File: config.mk
export PLATFORM = ihp-sg13g2
export DESIGN_NAME = uart_bcd_collector
export DESIGN_NICKNAME = d
export VERILOG_FILES = /design/src/rtl/uart_pkg.sv /design/src/rtl/ascii_digit_decode.sv /design/src/rtl/uart_bcd_collector.sv
export SDC_FILE = /design/constraint.sdc
export NUM_CORES = 1
export LEC_CHECK = 0
export BUFFER_PORTS_ARGS = -buffer_cell sg13g2_buf_2
export CORE_ASPECT_RATIO = 1.75
export CORE_MARGIN = 20
export CORE_UTILIZATION = 45
export CTS_BUF_LIST = sg13g2_buf_2
export CTS_CLUSTER_DIAMETER = 40
export CTS_CLUSTER_SIZE = 8
export DETAILED_ROUTE_END_ITERATION = 7
export HOLD_SLACK_MARGIN = 0.08
export PLACE_DENSITY = 0.77
export SLEW_MARGIN = 20
export SYNTH_ARGS = -nofsm -noshare
export SYNTH_HDL_FRONTEND = slang
export SYNTH_SLANG_ARGS = --single-unit
File: constraint.sdc
create_clock -name clk -period 2.33 [get_ports clk]
set_clock_uncertainty 0.2 [all_clocks]
set_input_delay 0.1165 -clock clk [delete_from_list [all_inputs] [get_ports clk]]
set_output_delay 0.1165 -clock clk [all_outputs]
set_load 0.005 [all_outputs]
File: src/rtl/uart_pkg.sv
// rtl/uart_pkg.sv - shared ASCII constants and collector state encoding for the UART path
package uart_pkg;

   localparam logic [7:0] ASCII_0  = 8'h30;
   localparam logic [7:0] ASCII_9  = 8'h39;
   localparam logic [7:0] ASCII_CR = 8'h0D;

   typedef enum logic [1:0] {
      IDLE    = 2'd0,
      COLLECT = 2'd1,
      HOLD    = 2'd2,
      ERR     = 2'd3
   } state_t;

endpackage

File: src/rtl/ascii_digit_decode.sv
// rtl/ascii_digit_decode.sv - classifies an ASCII byte as a decimal digit and yields its BCD nibble
module ascii_digit_decode
   import uart_pkg::*;
(
   input  logic [7:0] rx_data,
   output logic       is_digit,
   output logic [3:0] nibble
);

   always_comb begin
      is_digit = (rx_data >= ASCII_0) && (rx_data <= ASCII_9);
      nibble   = rx_data[3:0];
   end

endmodule

File: src/rtl/uart_bcd_collector.sv
// rtl/uart_bcd_collector.sv - packs ASCII digits from UART RX into a BCD word, offered on valid/ready
module uart_bcd_collector
   import uart_pkg::*;
#(
   parameter int         DIGITS = 4,
   parameter logic [7:0] TERM   = ASCII_CR
) (
   input  logic                  clk,
   input  logic                  rst,
   input  logic [7:0]            rx_data,
   input  logic                  rx_valid,
   output logic [4*DIGITS-1:0]   bcd_out,
   output logic                  bcd_valid,
   input  logic                  bcd_ready,
   output logic [3:0]            digit_cnt,
   output logic                  err,
   output logic                  overrun
);

   localparam int         W      = 4 * DIGITS;
   localparam logic [3:0] MAXCNT = 4'(DIGITS);

   state_t         state_q, state_d;
   logic [W-1:0]   acc_q, acc_d;
   logic [W-1:0]   out_q, out_d;
   logic [3:0]     cnt_q, cnt_d;
   logic           ovr_q, ovr_d;
   logic           is_digit;
   logic [3:0]     nibble;
   logic           is_term;

   ascii_digit_decode u_decode (
      .rx_data  (rx_data),
      .is_digit (is_digit),
      .nibble   (nibble)
   );

   assign is_term = (rx_data == TERM);

   always_comb begin
      state_d = state_q;
      acc_d   = acc_q;
      out_d   = out_q;
      cnt_d   = cnt_q;
      // Any byte arriving while a result is on offer is lost, even on the accepting cycle.
      ovr_d   = (state_q == HOLD) && rx_valid;
      case (state_q)
         IDLE: begin
            if (rx_valid) begin
               if (is_digit) begin
                  acc_d   = W'(nibble);
                  cnt_d   = 4'd1;
                  state_d = COLLECT;
               end else if (!is_term) begin
                  acc_d   = '0;
                  cnt_d   = 4'd0;
                  state_d = ERR;
               end
            end
         end
         COLLECT: begin
            if (rx_valid) begin
               if (is_digit && (cnt_q < MAXCNT)) begin
                  acc_d = (acc_q << 4) | W'(nibble);
                  cnt_d = cnt_q + 4'd1;
               end else if (is_term && !is_digit) begin
                  out_d   = acc_q;
                  state_d = HOLD;
               end else begin
                  acc_d   = '0;
                  cnt_d   = 4'd0;
                  state_d = ERR;
               end
            end
         end
         HOLD: begin
            if (bcd_ready) begin
               acc_d   = '0;
               cnt_d   = 4'd0;
               state_d = IDLE;
            end
         end
         ERR: begin
            if (rx_valid && is_term) begin
               acc_d   = '0;
               cnt_d   = 4'd0;
               state_d = IDLE;
            end
         end
         default: begin
            acc_d   = '0;
            cnt_d   = 4'd0;
            state_d = IDLE;
         end
      endcase
   end

   always_ff @(posedge clk or posedge rst) begin
      if (rst) begin
         state_q <= IDLE;
         acc_q   <= '0;
         out_q   <= '0;
         cnt_q   <= 4'd0;
         ovr_q   <= 1'b0;
      end else begin
         state_q <= state_d;
         acc_q   <= acc_d;
         out_q   <= out_d;
         cnt_q   <= cnt_d;
         ovr_q   <= ovr_d;
      end
   end

   assign bcd_out   = out_q;
   assign bcd_valid = (state_q == HOLD);
   assign digit_cnt = cnt_q;
   assign err       = (state_q == ERR);
   assign overrun   = ovr_q;

endmodule
==> flow_metrics.env, run 1 <==
export IMPL_power_frac_seq_pct=74.3
export IMPL_first_pass_iters=4
export IMPL_drc=0
export IMPL_syn_nets=148
export IMPL_p_sw_uw=177.7
export IMPL_ctsResizeCount=0
export IMPL_drv_fanout=0
export IMPL_dpl_cell_area_mm2=0.003386
export IMPL_yosys_register_bits=38
export IMPL_drive_gt1_share_pct=22.73
export IMPL_fin_crit_ns=1.965
export IMPL_finalSetupTns_ns=0
export IMPL_drt_metal2_wl_um=2990
export IMPL_fin_ws_ns=0.3652
export IMPL_multi_input_area_mm2=0.001121
export IMPL_worstSetupEndpointType="flip-flop"
export IMPL_min_path_cells=6
export IMPL_clk_path_buf_depth=2
export IMPL_hold_path_end="digit_cnt[1]$_DFFE_PP0P_"
export IMPL_cp_start_kind="primary input"
export IMPL_gp_congestion=0.5334
export IMPL_synth_warnings=1
export IMPL_grt_pass1_wl_um=8049
export IMPL_n_antenna_cell=0
export IMPL_hold_start="rx_data[7]"
export IMPL_p_comb_share_pct=8.5
export IMPL_area_growth_pct=19.06
export IMPL_start_util_pct=47.14
export IMPL_num_rows=28
export IMPL_clk_pin_slew_ns=0.06
export IMPL_criticalPathCategory="in -> reg"
export IMPL_yosysTopAreaCellShare_pct=59.79
export IMPL_p_sw_share_pct=14.82
export IMPL_via_count=1177
export IMPL_r2r_setup_slack_ns=0.65
export IMPL_r2r_cells=7
export IMPL_avgSynthCellArea_um2=22.89
export IMPL_ys_types=22
export IMPL_relSlewSlack_pct=90.33
export IMPL_grt_antenna_before_repair=0
export IMPL_postRouteAntennaNets=0
export IMPL_io_buffers=33
export IMPL_finalCritPeriodShare_pct=84.32
export IMPL_htree_num_levels=3
export IMPL_tightest_slew_ns=0.2424
export IMPL_post_cts_setup_buffer_count=0
export IMPL_io_pins=35
export IMPL_maxSlewViolCount=0
export IMPL_intPower_uw=1021
export IMPL_cts_tree="built"
export IMPL_dp_hpwl_um=3881
export IMPL_final_seq_area_mm2=0.001862
export IMPL_clkSinkCount=38
export IMPL_top_layer_used="Metal4"
export IMPL_final_area_mm2=0.003707
export IMPL_cts_root_buf="buf_2"
export IMPL_finalHoldViolCount=0
export IMPL_synth_area_top_cells="dfrbpq_1, mux2_1, and2_1"
export IMPL_postLayoutCoreUtil_pct=56.13
export IMPL_clock_latency_ns=0.23
export IMPL_arrival_ns=1.88
export IMPL_wire_per_inst_um=25.66
export IMPL_final_cell_mix="buf_2, dfrbpq_1, mux2_1"
export IMPL_ys_seq_area_share_pct=59.79
export IMPL_grt_util_all_layers_pct=4.912
export IMPL_outcome="complete, no violations"
export IMPL_fillers=342
export IMPL_grt_pass1_vias=1232
export IMPL_rsz0062_at_grt="no"
export IMPL_setup_viol=0
export IMPL_fmax_ghz=0.5090
export IMPL_drt_iter0_drc=49
export IMPL_r2r_end="acc_q[11]$_DFFE_PP0P_"
export IMPL_die_w_um=102.9
export IMPL_wl_metal4_um=165
export IMPL_ctsHoldBuffers=13
export IMPL_synth_cells=136
export IMPL_power_density_mw_per_mm2=323.5
export IMPL_p_leak_uw=0.2052
export IMPL_wl_metal3_um=1926
export IMPL_globalRouteOverflowTotal=0
export IMPL_path_max_fanout=8
export IMPL_netlist_area_mm2=0.003114
export IMPL_cts_made_buffers=9
export IMPL_peakVddDrop_uv=1329
export IMPL_reg2reg_from="state_q[0]$_DFFE_PP0P_"
export IMPL_required_ns=2.25
export IMPL_hold_class="in -> reg"
export IMPL_wl_um=5081
export IMPL_post_place_ws_ns=0.6552
export IMPL_die_h_um=150.0
export IMPL_grt_max_degree=9
export IMPL_cap_violations=0
export IMPL_core_area_mm2=0.006604
export IMPL_nWellTaps=0
export IMPL_p_clk_share_pct=17.2
export IMPL_nets=210
export IMPL_synth_area_leader_cell="dfrbpq_1"
export IMPL_die_area_mm2=0.01544
export IMPL_final_common_cell="buf_2"
export IMPL_viasPerCell=5.944
-- final cells by class --
class / count / share of cell area (%)
flip-flops and latches: 38 / 50.22
repair buffers: 57 / 16.25
tie cells: 1 / 0.1958
clock inverters: 2 / 0.2937
inverters: 4 / 0.5874
multi-input cells: 87 / 30.25
clock buffers: 9 / 2.203
-- worst max-delay path by stage --
| stage | startpoint | end | slack [ns] | cells past startpoint |
|---|---|---|---|---|
| final | rx_data[6] | acc_q[8]$_DFFE_PP0P_ | 0.37 | 9 |
| after global placement | rx_data[3] | acc_q[11]$_DFFE_PP0P_ | 0.74 | 8 |
| after CTS | rx_data[6] | acc_q[8]$_DFFE_PP0P_ | 0.40 | 9 |
| after detailed placement | rx_data[2] | acc_q[11]$_DFFE_PP0P_ | 0.66 | 8 |
| after floorplan | state_q[0]$_DFFE_PP0P_ | digit_cnt[0]$_DFFE_PP0P_ | 1.08 | 7 |
| after global routing | rx_data[6] | acc_q[9]$_DFFE_PP0P_ | 0.30 | 9 |
-- cells by family after synthesis --
kind of cell / share of synthesized area [%]
AO/OA/AOI/OAI: 2.911
buffers and inverters: 3.963
flip-flops: 59.79
multiplexers: 19.81
other: 0.2331
AND/OR/NAND/NOR: 13.29
-- power groups by stage --
stage,clock network (uW),registers (uW),logic (uW)
6_report,207,891,101
5_1_grt,238,890,109
4_1_cts,215,891,100
3_5_place_dp,0,905,84.7
3_3_place_gp,0,906,81.1
2_1_floorplan,0,904,65.5
-- Yosys cell counts --
library cell and count:
nand2_1 3, a21oi_1 2, nor2_1 4, o21ai_1 4, and3_1 2, nor2_2 1
buf_1 1, a221oi_1 1, nor3_2 1, buf_4 1, buf_8 3, mux2_1 34
and4_1 1, nand4_1 3, a22oi_1 2, tielo 1, inv_1 4, dfrbpq_1 38
nand3_1 1, nor2b_1 6, buf_2 1, and2_1 22
-- worst max-delay path, cell delays in order --
cell           delay, ns
dlygate4sd3_1       0.36
buf_2               0.08
nor2_2              0.08
dlygate4sd3_1       0.39
nand4_1             0.19
nor3_2              0.24
buf_1               0.21
and2_1              0.12
mux2_1              0.10
-- flip-flops by register name, indices dropped and copies added, names as in the netlist --
signal and cells:
acc_q 16, digit_cnt 3, state_q 2, overrun 1
bcd_out 16
-- metrics by stage --
stage	cells	hold slack, ns	total power (uW)
after CTS	197	0.08303	1206
after global placement	173	0.09626	986.7
after floorplan	136	0.003038	969.7
after detailed placement	173	0.09659	990.0
after global routing	198	0.1307	1237
final	198	0.1146	1199
-- metal layers --
metal   vias up  track usage, %
Metal1      621               -
Metal2      529           14.41
Metal3       27           6.446
Metal4        0               0
Metal5        -               0
Note: power is estimated with default switching activity, not from simulation.
==> inputs of run 2 (changes only) <==
- clock period: 2.33 -> 2.1 ns (I/O delays scaled with it)
==> flow_metrics.env, run 2 (synthesis gave the netlist of run 1 again) <==
export IMPL_worstSetupEndpointType="flip-flop"
export IMPL_cp_slowest_stage_delay_ns=0.41
export IMPL_crit_buf_inv=4
export IMPL_power_density_mw_per_mm2=359.7
export IMPL_die_h_um=150.0
export IMPL_first_pass_iters=4
export IMPL_grt_antenna_before_repair=0
export IMPL_dpl_cell_area_mm2=0.003391
export IMPL_outcome="complete, no violations"
export IMPL_cap_violations=0
export IMPL_cp_start_kind="primary input"
export IMPL_die_area_mm2=0.01544
export IMPL_io_pins=35
export IMPL_setup_worst_path_start="rx_data[3]"
export IMPL_setup_viol=0
export IMPL_finalHoldViolCount=0
export IMPL_wire_per_inst_um=26.23
export IMPL_cts_made_buffers=9
export IMPL_nWellTaps=0
export IMPL_clk_path_buf_depth=2
export IMPL_rsz0062_at_grt="no"
export IMPL_crit_family="buffers and inverters"
export IMPL_required_ns=2.03
export IMPL_io_buffers=33
export IMPL_dp_cells=174
export IMPL_finalSetupTns_ns=0
export IMPL_cts_tree="built"
export IMPL_finalCritPeriodShare_pct=94.11
export IMPL_grt_pass1_wl_um=8287
export IMPL_globalRouteOverflowTotal=0
export IMPL_slowest_stage="dlygate4sd3_1"
export IMPL_final_cell_mix="buf_2, dfrbpq_1, mux2_1"
export IMPL_via_count=1217
export IMPL_fin_crit_ns=1.976
export IMPL_postRouteAntennaNets=0
export IMPL_tightest_slew_ns=0.2457
export IMPL_fin_cells=199
export IMPL_drv_fanout=0
export IMPL_crit_chain="dlygate4sd3_1 > buf_2 > nor2b_1 > nand4_1 > o21ai_1 > dlygate4sd3_1 > a221oi_1 > dlygate4sd3_1"
export IMPL_final_area_mm2=0.003712
export IMPL_hold_class="in -> reg"
export IMPL_dp_hpwl_um=3889
export IMPL_hold_start="rx_data[5]"
export IMPL_grt_max_degree=9
export IMPL_criticalPathCategory="in -> reg"
export IMPL_crit_top_cell="dlygate4sd3_1"
export IMPL_wl_um=5220
export IMPL_die_w_um=102.9
export IMPL_grt_pass1_vias=1203
export IMPL_clkSinkCount=38
export IMPL_drive_gt1_share_pct=22.11
export IMPL_arrival_ns=1.90
export IMPL_drt_iter0_drc=82
export IMPL_grt_util_all_layers_pct=5.096
export IMPL_drc=0
export IMPL_relSlewSlack_pct=90.20
export IMPL_area_growth_pct=19.23
export IMPL_clk_pin_slew_ns=0.06
export IMPL_n_antenna_cell=0
export IMPL_cts_root_buf="buf_2"
export IMPL_reg2reg_from="state_q[1]$_DFFE_PP0P_"
export IMPL_path_max_fanout=3
export IMPL_peakVddDrop_uv=1962
export IMPL_maxSlewViolCount=0
export IMPL_clock_latency_ns=0.24
export IMPL_gp_congestion=0.5356
export IMPL_core_area_mm2=0.006604
export IMPL_start_util_pct=47.14
export IMPL_p_leak_uw=0.2037
export IMPL_postLayoutCoreUtil_pct=56.21
export IMPL_viasPerCell=6.116
export IMPL_htree_num_levels=3
export IMPL_nets=211
export IMPL_num_rows=28
export IMPL_fmax_ghz=0.5060
export IMPL_post_cts_setup_buffer_count=0
export IMPL_final_common_cell="buf_2"
run 2: cell types whose count changed in the layout (fill, tap and decap cells not counted), sizes merged:
cell / before / now
buf: 52 / 53
run 2: worst reg2reg max path, stage by stage (launching register included):
cell and delay, ns:
dfrbpq_1 0.23, inv_1 0.06, nand4_1 0.12, dlygate4sd3_1 0.45, nor3_2 0.19, buf_1 0.20, and2_1 0.13, mux2_1 0.10
run 2: path summary, 6_finish.rpt:
path,endpoint,slack (ns),cells after the start
min in group asynchronous,acc_q[14]$_DFFE_PP0P_,0.37,3
hold reg to reg,bcd_out[10]$_DFFE_PP0P_,0.12,1
setup / recovery,state_q[1]$_DFFE_PP0P_,0.12,8
hold / removal,digit_cnt[1]$_DFFE_PP0P_,0.12,6
max in group asynchronous,bcd_out[1]$_DFFE_PP0P_,0.81,5
setup reg to reg,acc_q[9]$_DFFE_PP0P_,0.31,7
run 2: cell type report:
type | instances | area [um2]
Clock inverter | 2 | 10.89
Clock buffer | 9 | 81.65
Timing Repair Buffer | 58 | 607.8
Inverter | 4 | 21.77
Sequential cell | 38 | 1862
Multi-Input combinational cell | 87 | 1121
Fill cell | 355 | 2892
Tie cell | 1 | 7.258
run 2: per-stage QoR:
step	power, uW	hold WS (ns)	worst slack, ns
floorplan	1076	-0.008462	0.8502
global placement	1096	0.08463	0.6254
detailed placement	1099	0.08411	0.5943
CTS	1342	0.08656	0.1421
global route	1381	0.1223	0.04699
finish	1335	0.1185	0.1238
run 2: power breakdown:
| part | internal, uW | switching (uW) | total, uW |
|---|---|---|---|
| sequential | 981 | 7.62 | 989 |
| clock | 87.0 | 146 | 233 |
| combinational | 64.2 | 49.1 | 113 |
| total | 1130 | 203 | 1340 |
run 2: timing repair:
| action | 4_1_cts | 5_1_grt |
|---|---|---|
| endpoints found under the hold margin | 14 | 0 |
| hold buffers | 14 | 0 |
| resized for setup | 0 | 0 |
run 2: routing by layer:
metal	GRT usage (%)	wire [um]
Metal2	15.38	3057
Metal3	6.376	1957
Metal4	0	205
Metal5	0	0
==> inputs of run 3 (changes only) <==
- PLACE_DENSITY: 0.77 -> 0.79
- SYNTH_HIERARCHICAL: default -> 1
- clock period: 2.1 -> 1.7 ns (I/O delays scaled with it)
==> flow_metrics.env, run 3 <==
export IMPL_hold_class="in -> reg"
export IMPL_syn_nets=171
export IMPL_netlist_area_mm2=0.003221
export IMPL_first_pass_iters=4
export IMPL_dp_cells=193
export IMPL_muxShareOfSynthArea_pct=11.89
export IMPL_drc=0
export IMPL_synth_area_top_cells="dfrbpq_1, mux2_1, nand3_1"
export IMPL_final_cell_mix="buf_2, dfrbpq_1, mux2_1"
export IMPL_final_common_cell="buf_2"
export IMPL_cts_tree="built"
export IMPL_via_count=1245
export IMPL_drt_iter0_drc=74
export IMPL_cp_start_kind="primary input"
export IMPL_gp_congestion=0.5310
export IMPL_die_area_mm2=0.01579
export IMPL_criticalPathCategory="in -> reg"
export IMPL_postLayoutCoreUtil_pct=55.22
export IMPL_drive_gt1_share_pct=24.77
export IMPL_power_density_mw_per_mm2=465.0
export IMPL_synth_xor_area_share_pct=0
export IMPL_postRouteAntennaNets=0
export IMPL_tightest_slew_ns=0.2325
export IMPL_wl_um=5200
export IMPL_avgSynthCellArea_um2=20.26
export IMPL_synth_area_leader_cell="dfrbpq_1"
export IMPL_dp_hpwl_um=4093
export IMPL_grt_pass1_vias=1260
export IMPL_top_layer_used="Metal4"
export IMPL_ys_seq_area_share_pct=57.80
export IMPL_yosys_top_cells_count="dfrbpq_1, mux2_1, nand3_1, o21ai_1, nand2_1"
export IMPL_peakVddDrop_uv=4468
export IMPL_fmax_ghz=0.6176
export IMPL_cts_root_buf="buf_2"
export IMPL_rsz0062_at_grt="no"
export IMPL_worstSetupEndpointType="flip-flop"
export IMPL_synth_most_common_cell="dfrbpq_1"
export IMPL_synth_comb_area_leader="simple AND/OR/NAND/NOR gates"
export IMPL_synth_compound_area_share_pct=6.927
export IMPL_maxSlewViolCount=0
export IMPL_post_place_ws_ns=0.1672
export IMPL_finalHoldViolCount=0
export IMPL_die_w_um=104.0
export IMPL_clk_pin_slew_ns=0.06
export IMPL_core_area_mm2=0.006706
export IMPL_required_ns=1.62
export IMPL_grt_antenna_before_repair=0
export IMPL_dpl_cell_area_mm2=0.003444
export IMPL_globalRouteOverflowTotal=0
export IMPL_clkSinkCount=38
export IMPL_path_max_fanout=7
export IMPL_nWellTaps=0
export IMPL_cts_made_buffers=9
export IMPL_viasPerCell=5.818
export IMPL_wire_per_inst_um=24.30
export IMPL_synthFlopType="dfrbpq_1"
export IMPL_wl_metal3_um=1868
export IMPL_cap_violations=0
export IMPL_relSlewSlack_pct=90.73
export IMPL_start_util_pct=48.02
export IMPL_wl_metal4_um=65
export IMPL_cp_slowest_stage_delay_ns=0.36
export IMPL_outcome="complete, no violations"
export IMPL_final_area_mm2=0.003703
export IMPL_nets=226
export IMPL_grt_util_all_layers_pct=4.870
export IMPL_setup_viol=0
export IMPL_slowest_stage="dlygate4sd3_1"
export IMPL_synth_cells=159
export IMPL_finalCritPeriodShare_pct=95.24
export IMPL_finalSetupTns_ns=0
export IMPL_htree_num_levels=3
export IMPL_p_leak_uw=0.2063
export IMPL_crit_chain="dlygate4sd3_1 > buf_2 > nor4_2 > and4_1 > mux2_2 > buf_1 > nand2_2 > mux2_1"
export IMPL_io_buffers=33
export IMPL_ys_types=28
export IMPL_n_antenna_cell=0
export IMPL_clock_latency_ns=0.24
export IMPL_die_h_um=151.9
export IMPL_synthSimpleGateAreaFrac_pct=16.34
export IMPL_drv_fanout=0
export IMPL_num_rows=28
export IMPL_fin_cells=214
export IMPL_grt_pass1_wl_um=8229
export IMPL_drt_metal2_wl_um=3266
export IMPL_io_pins=35
export IMPL_yosysTopAreaCellShare_pct=57.80
export IMPL_grt_max_degree=9
export IMPL_clk_path_buf_depth=2
export IMPL_arrival_ns=1.54
export IMPL_synth_warnings=4
export IMPL_fin_ws_ns=0.08084
export IMPL_area_growth_pct=14.99
export IMPL_fin_crit_ns=1.619
export IMPL_yosys_register_bits=38
==> run 3: repair_timing <==
action                                  4_1_cts  5_1_grt
setup buffers                                 0        0
hold buffers                                  9        1
gates resized for setup                       0        2
endpoints found under the setup margin        0        7
endpoints found under the hold margin        11        1
==> run 3: power breakdown <==
| group | switching, uW | internal (uW) |
|---|---|---|
| Sequential | 20.6 | 1230 |
| Combinational | 95.2 | 88.4 |
| Clock | 177 | 107 |
| Total | 293 | 1430 |
==> run 3: final cells by class <==
| type | count | area, um2 |
|---|---|---|
| clock buffer | 9 | 81.65 |
| inverter | 4 | 21.77 |
| multi-input combinational | 101 | 1134 |
| sequential | 38 | 1862 |
| tie | 1 | 7.258 |
| timing repair buffer | 59 | 586.1 |
| clock inverter | 2 | 10.89 |
| fill | 375 | 3003 |
==> run 3: through the flow <==
stage                     hold slack (ns)  power (uW)
after floorplan                  -0.02846        1429
after CTS                         0.08282        1727
after global placement            0.07125        1440
final                             0.09901        1722
after detailed placement          0.07050        1444
after global routing              0.09472        1778
==> run 3: path summary, 6_finish.rpt <==
path                                   startpoint                       to  slack, ns  cells after the start
max                                    rx_data[4]    acc_q[13]$_DFFE_PP0P_       0.08                      8
min                                    rx_data[6]   state_q[1]$_DFFE_PP0P_        0.1                      6
max reg2reg                state_q[1]$_DFFE_PP0P_   bcd_out[1]$_DFFE_PP0P_       0.35                      6
min reg2reg                  acc_q[9]$_DFFE_PP0P_     acc_q[9]$_DFFE_PP0P_       0.11                      2
max in group asynchronous                     rst     acc_q[0]$_DFFE_PP0P_       0.51                      5
min in group asynchronous                     rst  bcd_out[13]$_DFFE_PP0P_       0.33                      3
==> run 3: cell families after synthesis <==
group / count (synthesis)
buffers and inverters: 19
flip-flops: 38
other: 1
AO/OA/AOI/OAI: 23
multiplexers: 21
AND/OR/NAND/NOR: 57
==> run 3: layer usage <==
metal / global-route usage, % / up-vias
Metal1: - / 682
Metal2: 14.32 / 543
Metal3: 6.165 / 20
Metal4: 0 / 0
Metal5: 0 / -
==> run 3: critical path: cells and delay by family <==
| family | cells | cell delay (ns) |
|---|---|---|
| buffers and inverters | 3 | 0.58 |
| and+or+nand+nor | 3 | 0.47 |
| muxes | 2 | 0.40 |
